===== src/rtl/fifo_wr_ctrl.sv =====
// Write-side pointer and flag controller of the asynchronous FIFO.
// Owns the binary/Gray write pointer and derives full, almost-full, level and overflow.
module fifo_wr_ctrl #(
    parameter int ADDR_WIDTH     = 4,
    parameter int ALMOST_FULL_TH = 12
) (
    input  logic                  i_clk,
    input  logic                  i_rst_n,
    input  logic                  i_wr_en,
    input  logic [ADDR_WIDTH:0]   i_rd_ptr_gray_sync,
    input  logic                  i_clr_overflow,
    output logic                  o_mem_wr_en,
    output logic [ADDR_WIDTH-1:0] o_wr_addr,
    output logic [ADDR_WIDTH:0]   o_wr_ptr_gray,
    output logic                  o_full,
    output logic                  o_almost_full,
    output logic [ADDR_WIDTH:0]   o_wr_level,
    output logic                  o_overflow
);

    localparam int PW = ADDR_WIDTH + 1;
    localparam logic [PW-1:0] AF_TH = PW'(ALMOST_FULL_TH);

    logic [PW-1:0] wbin_reg;
    logic [PW-1:0] wbin_next;
    logic [PW-1:0] wgray_reg;
    logic [PW-1:0] wgray_next;
    logic [PW-1:0] level_reg;
    logic [PW-1:0] level_next;
    logic [PW-1:0] rbin;
    logic [PW-1:0] full_cmp;
    logic          full_reg;
    logic          full_next;
    logic          af_reg;
    logic          af_next;
    logic          ovf_reg;
    logic          ovf_next;
    logic          accept;

    // Each binary bit is the XOR of all Gray bits from the MSB down to it;
    // written as independent reductions so there is no ripple chain.
    generate
        for (genvar gi = 0; gi < PW; gi++) begin : g_gray2bin
            assign rbin[gi] = ^i_rd_ptr_gray_sync[PW-1:gi];
        end
    endgenerate

    // Write pointer one lap ahead of the read pointer: top two Gray bits inverted.
    assign full_cmp = {~i_rd_ptr_gray_sync[PW-1],
                       ~i_rd_ptr_gray_sync[PW-2],
                        i_rd_ptr_gray_sync[PW-3:0]};

    always_comb begin
        accept     = i_wr_en & ~full_reg;
        wbin_next  = wbin_reg + {{(PW-1){1'b0}}, accept};
        wgray_next = wbin_next ^ (wbin_next >> 1);
        full_next  = (wgray_next == full_cmp);
        level_next = wbin_next - rbin;
        af_next    = (level_next >= AF_TH);
        ovf_next   = ovf_reg;
        if (i_clr_overflow) begin
            ovf_next = 1'b0;
        end
        // A rejected write on the same edge as a clear still leaves the flag set.
        if (i_wr_en & full_reg) begin
            ovf_next = 1'b1;
        end
    end

    always_ff @(posedge i_clk or negedge i_rst_n) begin
        if (!i_rst_n) begin
            wbin_reg  <= '0;
            wgray_reg <= '0;
            level_reg <= '0;
            full_reg  <= 1'b0;
            af_reg    <= 1'b0;
            ovf_reg   <= 1'b0;
        end else begin
            wbin_reg  <= wbin_next;
            wgray_reg <= wgray_next;
            level_reg <= level_next;
            full_reg  <= full_next;
            af_reg    <= af_next;
            ovf_reg   <= ovf_next;
        end
    end

    assign o_mem_wr_en   = accept;
    assign o_wr_addr     = wbin_reg[ADDR_WIDTH-1:0];
    assign o_wr_ptr_gray = wgray_reg;
    assign o_full        = full_reg;
    assign o_almost_full = af_reg;
    assign o_wr_level    = level_reg;
    assign o_overflow    = ovf_reg;

endmodule


===== config.mk =====
export PLATFORM = ihp-sg13g2
export DESIGN_NAME = fifo_wr_ctrl
export DESIGN_NICKNAME = d
export VERILOG_FILES = /design/src/rtl/fifo_wr_ctrl.sv
export SDC_FILE = /design/constraint.sdc
export NUM_CORES = 1
export LEC_CHECK = 0
export ABC_AREA = 1
export BUFFER_PORTS_ARGS = -buffer_cell sg13g2_buf_2
export CORE_AREA = 18 18 81 84
export DETAILED_ROUTE_END_ITERATION = 7
export DIE_AREA = 0 0 99 102
export PLACE_DENSITY_LB_ADDON = 0.1
export SETUP_SLACK_MARGIN = 0.05
export SYNTH_ARGS = -nofsm -noshare
export SYNTH_HDL_FRONTEND = slang
export SYNTH_SLANG_ARGS = --single-unit
export TNS_END_PERCENT = 30

===== constraint.sdc =====
create_clock -name i_clk -period 2.9 [get_ports i_clk]
set_input_delay 0 -clock i_clk [delete_from_list [all_inputs] [get_ports i_clk]]
set_output_delay 0 -clock i_clk [all_outputs]
set_load 0.01 [all_outputs]

==> metrics.md, run 1 <==
| Metric | Value |
|---|---|
| Setup WS pre-CTS | 1530 ps |
| Most frequent cells in the layout | buf_2 (31), nand2_1 (18), inv_1 (17), dfrbpq_1 (17), xnor2_1 (13) |
| Slew Limit Fails | 0 |
| Mapped Cells | 100 |
| Nets@finish | 147 |
| Crit Path Category | flop to flop |
| Simple-gate share of the synthesized area | 0.265 |
| WL per Instance | 18.9 um |
| Vias in the first global route | 743 |
| Most Crowded Layer GR | Metal2 |
| Fin crit share | 0.471 |
| GR Util Metal4 | 0 |
| Synthesized area per cell | 16.0 um^2 |
| Die X-Extent | 99 um |
| Layout Area Growth over Synthesis | 22.5% |
| Worst slew pin tran | 206 ps |
| Max Cap Viol | 0 |
| Largest family of logic cells by synthesized area | simple AND/OR/NAND/NOR gates |
| Die area | 10100 um^2 |
| Bufs on Longest Clock Path | 2 |
| Metal3 Track Usage GR | 0.0676 |
| Pwr dens | 529 nW/um^2 |
| Fillers | 250 |
| Unrepaired setup endpoints after global routing | false |
| Final-report hold violation count | 0 |
| Maximum clock rate | 732 MHz |
| Share of cells above drive strength 1 | 0.338 |
| Largest net degree at the start of global routing | 9 |
| WL final | 2.63 mm |
| Num CTS Buffers | 5 |
| Setup Total Neg Slack | 0 ps |
| CTS resizes | 0 |
| Vias per Instance | 4.83 |
| Max-fanout violation count | 0 |
| # rows | 17 |
| Nature of the critical path endpoint | flop |
| Synth cell types | 17 |
| First-pass GRT wire length | 4.38 mm |
| Crit path time final | 1370 ps |
| Most common cell after layout, fill and taps aside | buf_2 |
| Synth Register Bits | 17 |
| GPL Wtd Cong | 0.470 |
| HPWL Detailed | 2.17 mm |
| Total core area | 4010 um^2 |
| H-tree Lvls | 2 |
| Post-route DRC | 0 |
| Initial Util | 0.400 |
| Leak Pwr | 136 nW |
| Pwr Total | 1.04 mW |
| Antenna cells | 0 |
| Setup ws final | 1530 ps |
| Sequential area share after synthesis | 0.519 |
| Setup bufs post-CTS | 0 |
| Critical Path AT | 1450 ps |
| Die Y-Extent | 102 um |
| Drt first pass iters | 4 |
| Clk pin slew, worst setup/hold paths | 60 ps |
| Syn. warnings | 1 |
| HP Class | input port to flop |
| Setup crit start kind | flop |
| CTS tree | built |
| Mux cell area share after synthesis | 0 |
| Antenna Nets Post-Route | 0 |
| Critical Path Fanout Max | 4 |
| Sink Count | 17 |
| Metal2 Usage GRT | 0.0983 |
| Post-synthesis xor/xnor area fraction | 0.136 |
| Detailed Route Iter0 Violations | 32 |
| Via Count | 671 |
| Setup Viol. Count Final | 0 |
| Initial antenna violation count | 0 |
| Max_slew headroom | 0.918 |
| Port buffer count | 26 |
| Clock root cell | buf_2 |
| Syn_nets | 109 |
| Status | completed |
| I/O pin total | 27 |
| Clock latency on the worst-skew pair | 200 ps |
| Compound-Gate Fraction of Synth Area | 0.0170 |
| GRT Overall Usage | 0.0408 |
| Setup Skew | 9.70 ps |
| N_taps | 0 |
| Hold buffers post-CTS | 3 |
| Synthesized area | 1600 um^2 |
| Maximum VDD drop | 9.08 mV |
| WP data required | 2980 ps |
| GRT overflow | 0 |
-- cell type report --
| class | instances | area (um^2) | area share |
|---|---|---|---|
| timing repair buffer | 31 | 299 | 0.152 |
| clock buffer | 5 | 45.4 | 0.0231 |
| inverter | 17 | 102 | 0.0517 |
| sequential | 17 | 833 | 0.424 |
| multi-input combinational | 66 | 670 | 0.341 |
| clock inverter | 3 | 16.3 | 0.00831 |
-- synth_stat cells, drive strengths merged --
cell type   n  area, um^2
a21oi       2        18.1
nor2        5        47.2
xor2        2        29.0
nand2      28         240
xnor2      13         189
nor4        1        10.9
o21ai       1        9.07
inv        17         102
nand2b      2        18.1
or2         2        18.1
dfrbpq     17         833
nand3       9        81.6
and2        1        9.07
-- cell families (layout without fill, tap and decap cells) --
group	count (synthesis)	count (layout)
simple gates	48	48
compound gates	3	3
buf+inv	17	56
flops	17	17
xor+xnor	15	15
-- layer usage --
| metal | routed length (um) | up-vias | share of wire |
|---|---|---|---|
| Metal1 | - | 391 | - |
| Metal2 | 1410 | 280 | 0.54 |
| Metal3 | 1220 | 0 | 0.46 |
| Metal4 | 0 | 0 | 0 |
| Metal5 | 0 | - | 0 |
-- worst max-delay path, cell delays in order (launching register included) --
cell,delay [ps]
dfrbpq_1,200
nor2_2,90
nand2_2,80
nor2_2,80
inv_1,60
nor2_2,60
or2_1,100
nand2_1,110
xnor2_1,110
nand3_1,160
nand2_1,70
nand2_2,50
nand2_2,40
nand2_2,40
-- where the power goes --
part / total [mW] / internal [mW] / switching, mW
clock: 0.0929 / 0.0373 / 0.0555
combinational: 0.437 / 0.199 / 0.238
sequential: 0.509 / 0.484 / 0.0248
-- final timing paths --
check	start	end	slack, ps	cells past startpoint
min reg2reg	wbin_reg[4]$_DFF_PN0_	o_wr_ptr_gray[3]$_DFF_PN0_	340	1
max in group asynchronous	i_rst_n	o_almost_full$_DFF_PN0_	2040	4
min in group asynchronous	i_rst_n	o_wr_level[0]$_DFF_PN0_	350	2
min	i_rd_ptr_gray_sync[3]	o_full$_DFF_PN0_	50	3
max	o_full$_DFF_PN0_	o_almost_full$_DFF_PN0_	1530	13
max reg2reg	o_full$_DFF_PN0_	o_almost_full$_DFF_PN0_	1530	13
-- metrics by stage --
step / cell area [um^2] / hold WS [ps] / utilization / cells
floorplan: 1600 / 59.7 / - / 100
detailed placement: 1850 / 155 / 0.462 / 128
CTS: 1970 / 59.7 / 0.490 / 139
finish: 1970 / 54.9 / 0.490 / 139
global placement: 1850 / 148 / 0.462 / 128
global route: 1970 / 56.7 / 0.490 / 139
Note: power is estimated with default switching activity, not from simulation.
==> run 2, diff against run 1 <==
clock period = 1.4 ns   (was 2.9 ns; I/O delays follow)
==> run 2 against run 1 <==
  * Register-to-register slack worse by 1500 ps
  * Via count rose by 3.3%
  * Sequential share of layout area is 0.53 points lower
  * Clock-buffer cell count is the same
  * Highest routed layer is now Metal4
==> metrics.md, run 2 (synthesis gave the netlist of run 1 again) <==
| Metric | Value |
|---|---|
| Status | completed (unchanged) |
| Total core area | 4010 um^2 (unchanged) |
| I/O pin total | 27 (unchanged) |
| Clock power share | 0.086 (was 0.089) |
| Reg-to-reg endpoint | o_almost_full$_DFF_PN0_ (unchanged) |
| WL per Instance | 19.2 um (was 18.9 um) |
| Clock root cell | buf_2 (unchanged) |
| Share of cells above drive strength 1 | 0.373 (was 0.338) |
| Clock latency on the worst-skew pair | 190 ps (was 200 ps) |
| Nature of the critical path endpoint | flop (unchanged) |
| CP most frequent cell | nand2_2 (unchanged) |
| Max Cap Viol | 0 (unchanged) |
| Num CTS Buffers | 5 (unchanged) |
| Sw Ratio | 0.312 (was 0.306) |
| P_int | 1.52 mW (was 0.721 mW) |
| Post-Layout Cell Count | 142 (was 139) |
| Pwr dens | 1110 nW/um^2 (was 529 nW/um^2) |
| Vias in the first global route | 707 (was 743) |
| Critical path's slowest cell | dfrbpq_2 (was dfrbpq_1) |
| Most frequent cells in the layout | buf_2 (31), dfrbpq_1 (16), nand2_1 (15), inv_1 (15) (was buf_2 (31), nand2_1 (18), inv_1 (17), dfrbpq_1 (17), xnor2_1 (13)) |
| GPL Wtd Cong | 0.470 (about the same) |
| Via Count | 693 (was 671) |
| Pwr Total | 2.21 mW (was 1.04 mW) |
| GRT Overall Usage | 0.0415 (was 0.0408) |
| Max_slew headroom | 0.918 (about the same) |
| Final Util | 0.497 (was 0.490) |
| Port buffer count | 26 (unchanged) |
| Max-fanout violation count | 0 (unchanged) |
| Dpl cell area | 1870 um^2 (was 1850 um^2) |
| Switching pwr | 0.690 mW (was 0.318 mW) |
| Metal2 Usage GRT | 0.102 (was 0.0983) |
| Worst slew pin tran | 205 ps (was 206 ps) |
| # rows | 17 (unchanged) |
| Combinational power share | 0.434 (was 0.421) |
| Max stage delay on crit path | 210 ps (was 200 ps) |
| Metal3 Track Usage GR | 0.0676 (unchanged) |
| N_taps | 0 (unchanged) |
| Layout Area Growth over Synthesis | 24.3% (was 22.5%) |
| Setup Skew | 7.82 ps (was 9.70 ps) |
| HP Class | input port to asynchronous set/reset pin (was input port to flop) |
| Sink Count | 17 (unchanged) |
| Detailed Route Iter0 Violations | 46 (was 32) |
| Leak Pwr | 134 nW (was 136 nW) |
| Maximum VDD drop | 31.8 mV (was 9.08 mV) |
| Die Y-Extent | 102 um (unchanged) |
| Clk pin slew, worst setup/hold paths | 60 ps (about the same) |
| Fin crit share | 0.956 (was 0.471) |
| Critical Path AT | 1410 ps (was 1450 ps) |
| WL final | 2.72 mm (was 2.63 mm) |
| Crit Path Category | flop to flop (unchanged) |
| Cell breakdown of the critical path | nor2_2 -> nand2_2 -> nor2_2 -> inv_2 -> nor2_2 -> or2_1 -> nand2_2 -> xnor2_1 -> nand3_1 -> nand2_1 -> nand2_2 -> nand2_2 -> nand2_2 (was nor2_2 -> nand2_2 -> nor2_2 -> inv_1 -> nor2_2 -> or2_1 -> nand2_1 -> xnor2_1 -> nand3_1 -> nand2_1 -> nand2_2 -> nand2_2 -> nand2_2) |
| First-pass GRT wire length | 4.37 mm (was 4.38 mm) |
| H-tree Lvls | 2 (unchanged) |
| Critical Path Fanout Max | 4 (unchanged) |
| Antenna Nets Post-Route | 0 (unchanged) |
| Sequential share of power | 0.480 (was 0.490) |
| Final-report hold violation count | 0 (unchanged) |
| GR Util Metal4 | 0 (unchanged) |
| Slew Limit Fails | 0 (unchanged) |
| Post-route DRC | 0 (unchanged) |
| Unrepaired setup endpoints after global routing | true (was false) |
| Crit path time final | 1340 ps (was 1370 ps) |
| Antenna cells | 0 (unchanged) |
| Die area | 10100 um^2 (unchanged) |
| Most Crowded Layer GR | Metal2 (unchanged) |
| Worst r2r src | o_full$_DFF_PN0_ (unchanged) |
| Initial Util | 0.400 (unchanged) |
| GRT overflow | 0 (unchanged) |
| Most common cell after layout, fill and taps aside | buf_2 (unchanged) |
| Bufs on Longest Clock Path | 2 (unchanged) |
| Fin Hold WS | 55.6 ps (was 54.9 ps) |
| Reg-to-reg slack, setup | 60 ps (was 1530 ps) |
| Setup crit start kind | flop (unchanged) |
| Die X-Extent | 99 um (unchanged) |
| Largest net degree at the start of global routing | 9 (unchanged) |
| Maximum clock rate | 747 MHz (was 732 MHz) |
| CTS tree | built (unchanged) |
| HPWL Detailed | 2.21 mm (was 2.17 mm) |
| Post-route cell area | 1990 um^2 (was 1970 um^2) |
| Drt first pass iters | 4 (unchanged) |
| Initial antenna violation count | 0 (unchanged) |
| Nets@finish | 150 (was 147) |
| R2R depth | 13 (unchanged) |
| Vias per Instance | 4.88 (was 4.83) |
| Setup Viol. Count Final | 0 (unchanged) |
| Placed cells | 130 (was 128) |
| WP data required | 1470 ps (was 2980 ps) |
[run 2: changes by cell type in the layout (fill, tap and decap cells not counted), sizes merged]
cell         change
dlygate4sd3      -1
buf              +4
[run 2: how the worst max path moves through the flow]
stage                           startpoint                       to  slack [ps]
after floorplan           o_full$_DFF_PN0_  o_almost_full$_DFF_PN0_         140
after global placement    o_full$_DFF_PN0_  o_almost_full$_DFF_PN0_         100
after detailed placement  o_full$_DFF_PN0_  o_almost_full$_DFF_PN0_          60
after CTS                 o_full$_DFF_PN0_  o_wr_level[4]$_DFF_PN0_          50
after global routing      o_full$_DFF_PN0_  o_almost_full$_DFF_PN0_         -70
final                     o_full$_DFF_PN0_  o_almost_full$_DFF_PN0_          60
[run 2: layer usage]
layer	up-vias	wire length, um	part of all wire
Metal1	396	-	-
Metal2	288	1420	0.52
Metal3	9	1270	0.47
Metal4	0	25	0.0092
Metal5	-	0	0
[run 2: power groups by stage]
stage / sequential (mW) / clock, mW / combinational (mW)
6_report: 1.06 / 0.190 / 0.960
5_1_grt: 1.08 / 0.228 / 1.09
4_1_cts: 1.06 / 0.200 / 0.960
3_5_place_dp: 1.07 / 0 / 0.939
3_3_place_gp: 1.07 / 0 / 0.930
2_1_floorplan: 1.12 / 0 / 0.558
[run 2: area by class of cell]
cell class	instances	area, um^2
fillers	251	2020
flip-flops and latches	17	835
multi-input cells	66	680
repair buffers	34	312
inverters	17	105
clock buffers	5	45.4
clock inverters	3	16.3
[run 2: critical path, delay by kind of cell (launching register included)]
kind                   cells  cell delay (ps)
buffers and inverters      1               50
XOR/XNOR                   1              120
AND/OR/NAND/NOR           11              860
flip-flops                 1              210
[run 2: per-stage QoR]
stage | worst slack, ps | setup TNS, ps
final | 61.8 | 0
after global routing | -68.6 | -183
after CTS | 53.5 | 0
after detailed placement | 61.6 | 0
after global placement | 95.4 | 0
after floorplan | 144 | 0
[run 2: repair_timing]
item | 4_1_cts | 5_1_grt
hold endpoints to repair | 1 | 0
pin swaps | 2 | 4
resized for setup | 0 | 6
hold buffers | 2 | 0
setup endpoints to repair | 2 | 4
setup buffers | 1 | 1
==> run 3, diff against run 2 <==
CELL_PAD_IN_SITES_DETAIL_PLACEMENT = 2   (was default)
CELL_PAD_IN_SITES_GLOBAL_PLACEMENT = 2   (was default)
CORE_AREA = default   (was 18 18 81 84)
CORE_UTILIZATION = 33   (was default)
DIE_AREA = default   (was 0 0 99 102)
==> run 3 against run 2 <==
  * Final area rose by 3.8%
  * Routed wire length rose by 19%
  * Critical endpoint unchanged
  * Highest routed layer is now Metal3
  * Worst hold slack improved by 23 ps
  * First-iteration DRC count fell by 67%
  * Non-clock buffer count rose by 8
  * Combinational power rose by 10%
  * Clock power fell by 2%
  * Fmax fell by 0.64%
  * Cell count rose by 5.6%
  * Via count rose by 0.43%
  * Setup slack got worse by 8.6 ps
==> metrics.md, run 3 (synthesis gave the netlist of run 1 again) <==
| Metric | Value |
|---|---|
| Largest net degree at the start of global routing | 9 (unchanged) |
| Critical Path AT | 1420 ps (was 1410 ps) |
| Nets@finish | 158 (was 150) |
| Fin Hold WS | 78.1 ps (was 55.6 ps) |
| Setup crit start kind | flop (unchanged) |
| Critical Path Fanout Max | 4 (unchanged) |
| Slew Limit Fails | 0 (unchanged) |
| N_taps | 0 (unchanged) |
| Drt first pass iters | 2 (was 4) |
| Leak Pwr | 170 nW (was 134 nW) |
| Max Cap Viol | 0 (unchanged) |
| Clock latency on the worst-skew pair | 180 ps (was 190 ps) |
| Crit path time final | 1350 ps (was 1340 ps) |
| Sink Count | 17 (unchanged) |
| GPL Wtd Cong | 0.458 (was 0.470) |
| Most common cell after layout, fill and taps aside | buf_2 (unchanged) |
| WP data required | 1470 ps (about the same) |
| Final Util | 0.440 (was 0.497) |
| Most frequent cells in the layout | buf_2 (31), inv_1 (16), dfrbpq_1 (16) (was buf_2 (31), dfrbpq_1 (16), nand2_1 (15), inv_1 (15)) |
| Reg-to-reg endpoint | o_almost_full$_DFF_PN0_ (unchanged) |
| Via Count | 696 (was 693) |
| WL final | 3.23 mm (was 2.72 mm) |
| HPWL Detailed | 2.57 mm (was 2.21 mm) |
| Die area | 11000 um^2 (was 10100 um^2) |
| Vias in the first global route | 763 (was 707) |
| Setup Viol. Count Final | 0 (unchanged) |
| Fillers | 330 (was 251) |
| Bufs on Longest Clock Path | 2 (unchanged) |
| Maximum clock rate | 743 MHz (was 747 MHz) |
| # rows | 18 (was 17) |
| Worst r2r src | o_full$_DFF_PN0_ (unchanged) |
| Post-route DRC | 0 (unchanged) |
| Antenna cells | 0 (unchanged) |
| Crit path to | o_almost_full$_DFF_PN0_ (unchanged) |
| Total core area | 4700 um^2 (was 4010 um^2) |
| Fin crit share | 0.962 (was 0.956) |
| Die Y-Extent | 105 um (was 102 um) |
| Setup Total Neg Slack | 0 ps (unchanged) |
| Die X-Extent | 105 um (was 99 um) |
| Setup crit start | o_full$_DFF_PN0_ (unchanged) |
| HP Class | input port to flop (was input port to asynchronous set/reset pin) |
| Port buffer count | 26 (unchanged) |
| Layout Area Growth over Synthesis | 29.1% (was 24.3%) |
| Antenna Nets Post-Route | 0 (unchanged) |
| GRT Overall Usage | 0.0432 (was 0.0415) |
| Initial Util | 0.341 (was 0.400) |
| I/O pin total | 27 (unchanged) |
| Area occupied by multi-input gates | 691 um^2 (was 680 um^2) |
| Max-fanout violation count | 0 (unchanged) |
| Unrepaired setup endpoints after global routing | true (unchanged) |
| Vias per Instance | 4.64 (was 4.88) |
| Register area | 835 um^2 (unchanged) |
| Clk pin slew, worst setup/hold paths | 50 ps (was 60 ps) |
| Status | completed (unchanged) |
| Pwr dens | 1110 nW/um^2 (about the same) |
| CTS tree | built (unchanged) |
| Hold Path Origin | i_rd_ptr_gray_sync[0] |
| Detailed Route Iter0 Violations | 15 (was 46) |
| First-pass GRT wire length | 4.98 mm (was 4.37 mm) |
| WL per Instance | 21.6 um (was 19.2 um) |
| Reg-to-reg slack, setup | 50 ps (was 60 ps) |
| Share of cells above drive strength 1 | 0.353 (was 0.373) |
| Nature of the critical path endpoint | flop (unchanged) |
| Final-report hold violation count | 0 (unchanged) |
| Initial antenna violation count | 0 (unchanged) |
| Crit Path Category | flop to flop (unchanged) |
| H-tree Lvls | 2 (unchanged) |
| R2R depth | 13 (unchanged) |
| Worst slew pin tran | 225 ps (was 205 ps) |
| Placed cells | 130 (unchanged) |
| Post-Layout Cell Count | 150 (was 142) |
| Num CTS Buffers | 5 (unchanged) |
| Max_slew headroom | 0.910 (was 0.918) |
| Clock root cell | buf_2 (unchanged) |
| GRT overflow | 0 (unchanged) |
| Maximum VDD drop | 7.48 mV (was 31.8 mV) |
| Pwr Total | 2.31 mW (was 2.21 mW) |
| Setup Skew | 3.76 ps (was 7.82 ps) |
## run 3: changes by cell type in the layout (fill, tap and decap cells not counted)
cell | previous run | this run
dlygate4sd3_1 | 2 | 3
inv_1 | 15 | 16
inv_2 | 4 | 3
nor4_2 | 0 | 1
buf_1 | 6 | 13
nor4_1 | 1 | 0
## run 3: final cells by class
type / instances / area share
Clock inverter: 3 / 0.00789
Clock buffer: 5 / 0.0219
Sequential cell: 17 / 0.403
Multi-Input combinational cell: 66 / 0.334
Inverter: 17 / 0.0500
Timing Repair Buffer: 42 / 0.183
## run 3: worst max-delay path: stages, from the launching register on
cell and delay, ps:
dfrbpq_2 200, nor2_2 60, nand2_2 70, nor2_2 90, inv_2 60, nor2_2 80, or2_1 110, nand2_2 70
xnor2_1 100, nand3_1 170, nand2_1 90, nand2_2 60, nand2_2 40, nand2_2 40
## run 3: through the flow
step / instance area [um^2] / worst slack (ps)
after global routing: 2070 / -41.8
after detailed placement: 1870 / 28.8
after floorplan: 1600 / 144
final: 2070 / 53.2
after global placement: 1870 / 89.7
after CTS: 2000 / 20.1
## run 3: routing by layer
| layer | wire length [um] | vias to the layer above | GRT usage |
|---|---|---|---|
| Metal1 | - | 418 | - |
| Metal2 | 2020 | 278 | 0.123 |
| Metal3 | 1220 | 0 | 0.0588 |
| Metal4 | 0 | 0 | 0 |
| Metal5 | 0 | - | 0 |
## run 3: power breakdown
group / switching [mW] / internal [mW] / total (mW)
Sequential: 0.0595 / 1.01 / 1.07
Clock: 0.109 / 0.0773 / 0.186
Combinational: 0.575 / 0.480 / 1.06
## run 3: how the worst min path moves through the flow
stage | end | depth (start not counted)
after global placement | o_overflow$_DFFE_PN0P_ | 2
after detailed placement | o_overflow$_DFFE_PN0P_ | 2
final | o_full$_DFF_PN0_ | 4
after floorplan | o_mem_wr_en | 2
after global routing | o_full$_DFF_PN0_ | 3
after CTS | o_full$_DFF_PN0_ | 4
## run 3: what timing repair did
item / in CTS / in global routing
setup endpoints to repair: 3 / 4
pin swaps: 2 / 10
hold buffers: 3 / 0
setup buffers: 1 / 8
hold endpoints to repair: 3 / 0
gates cloned: 0 / 0
gates resized for setup: 2 / 4
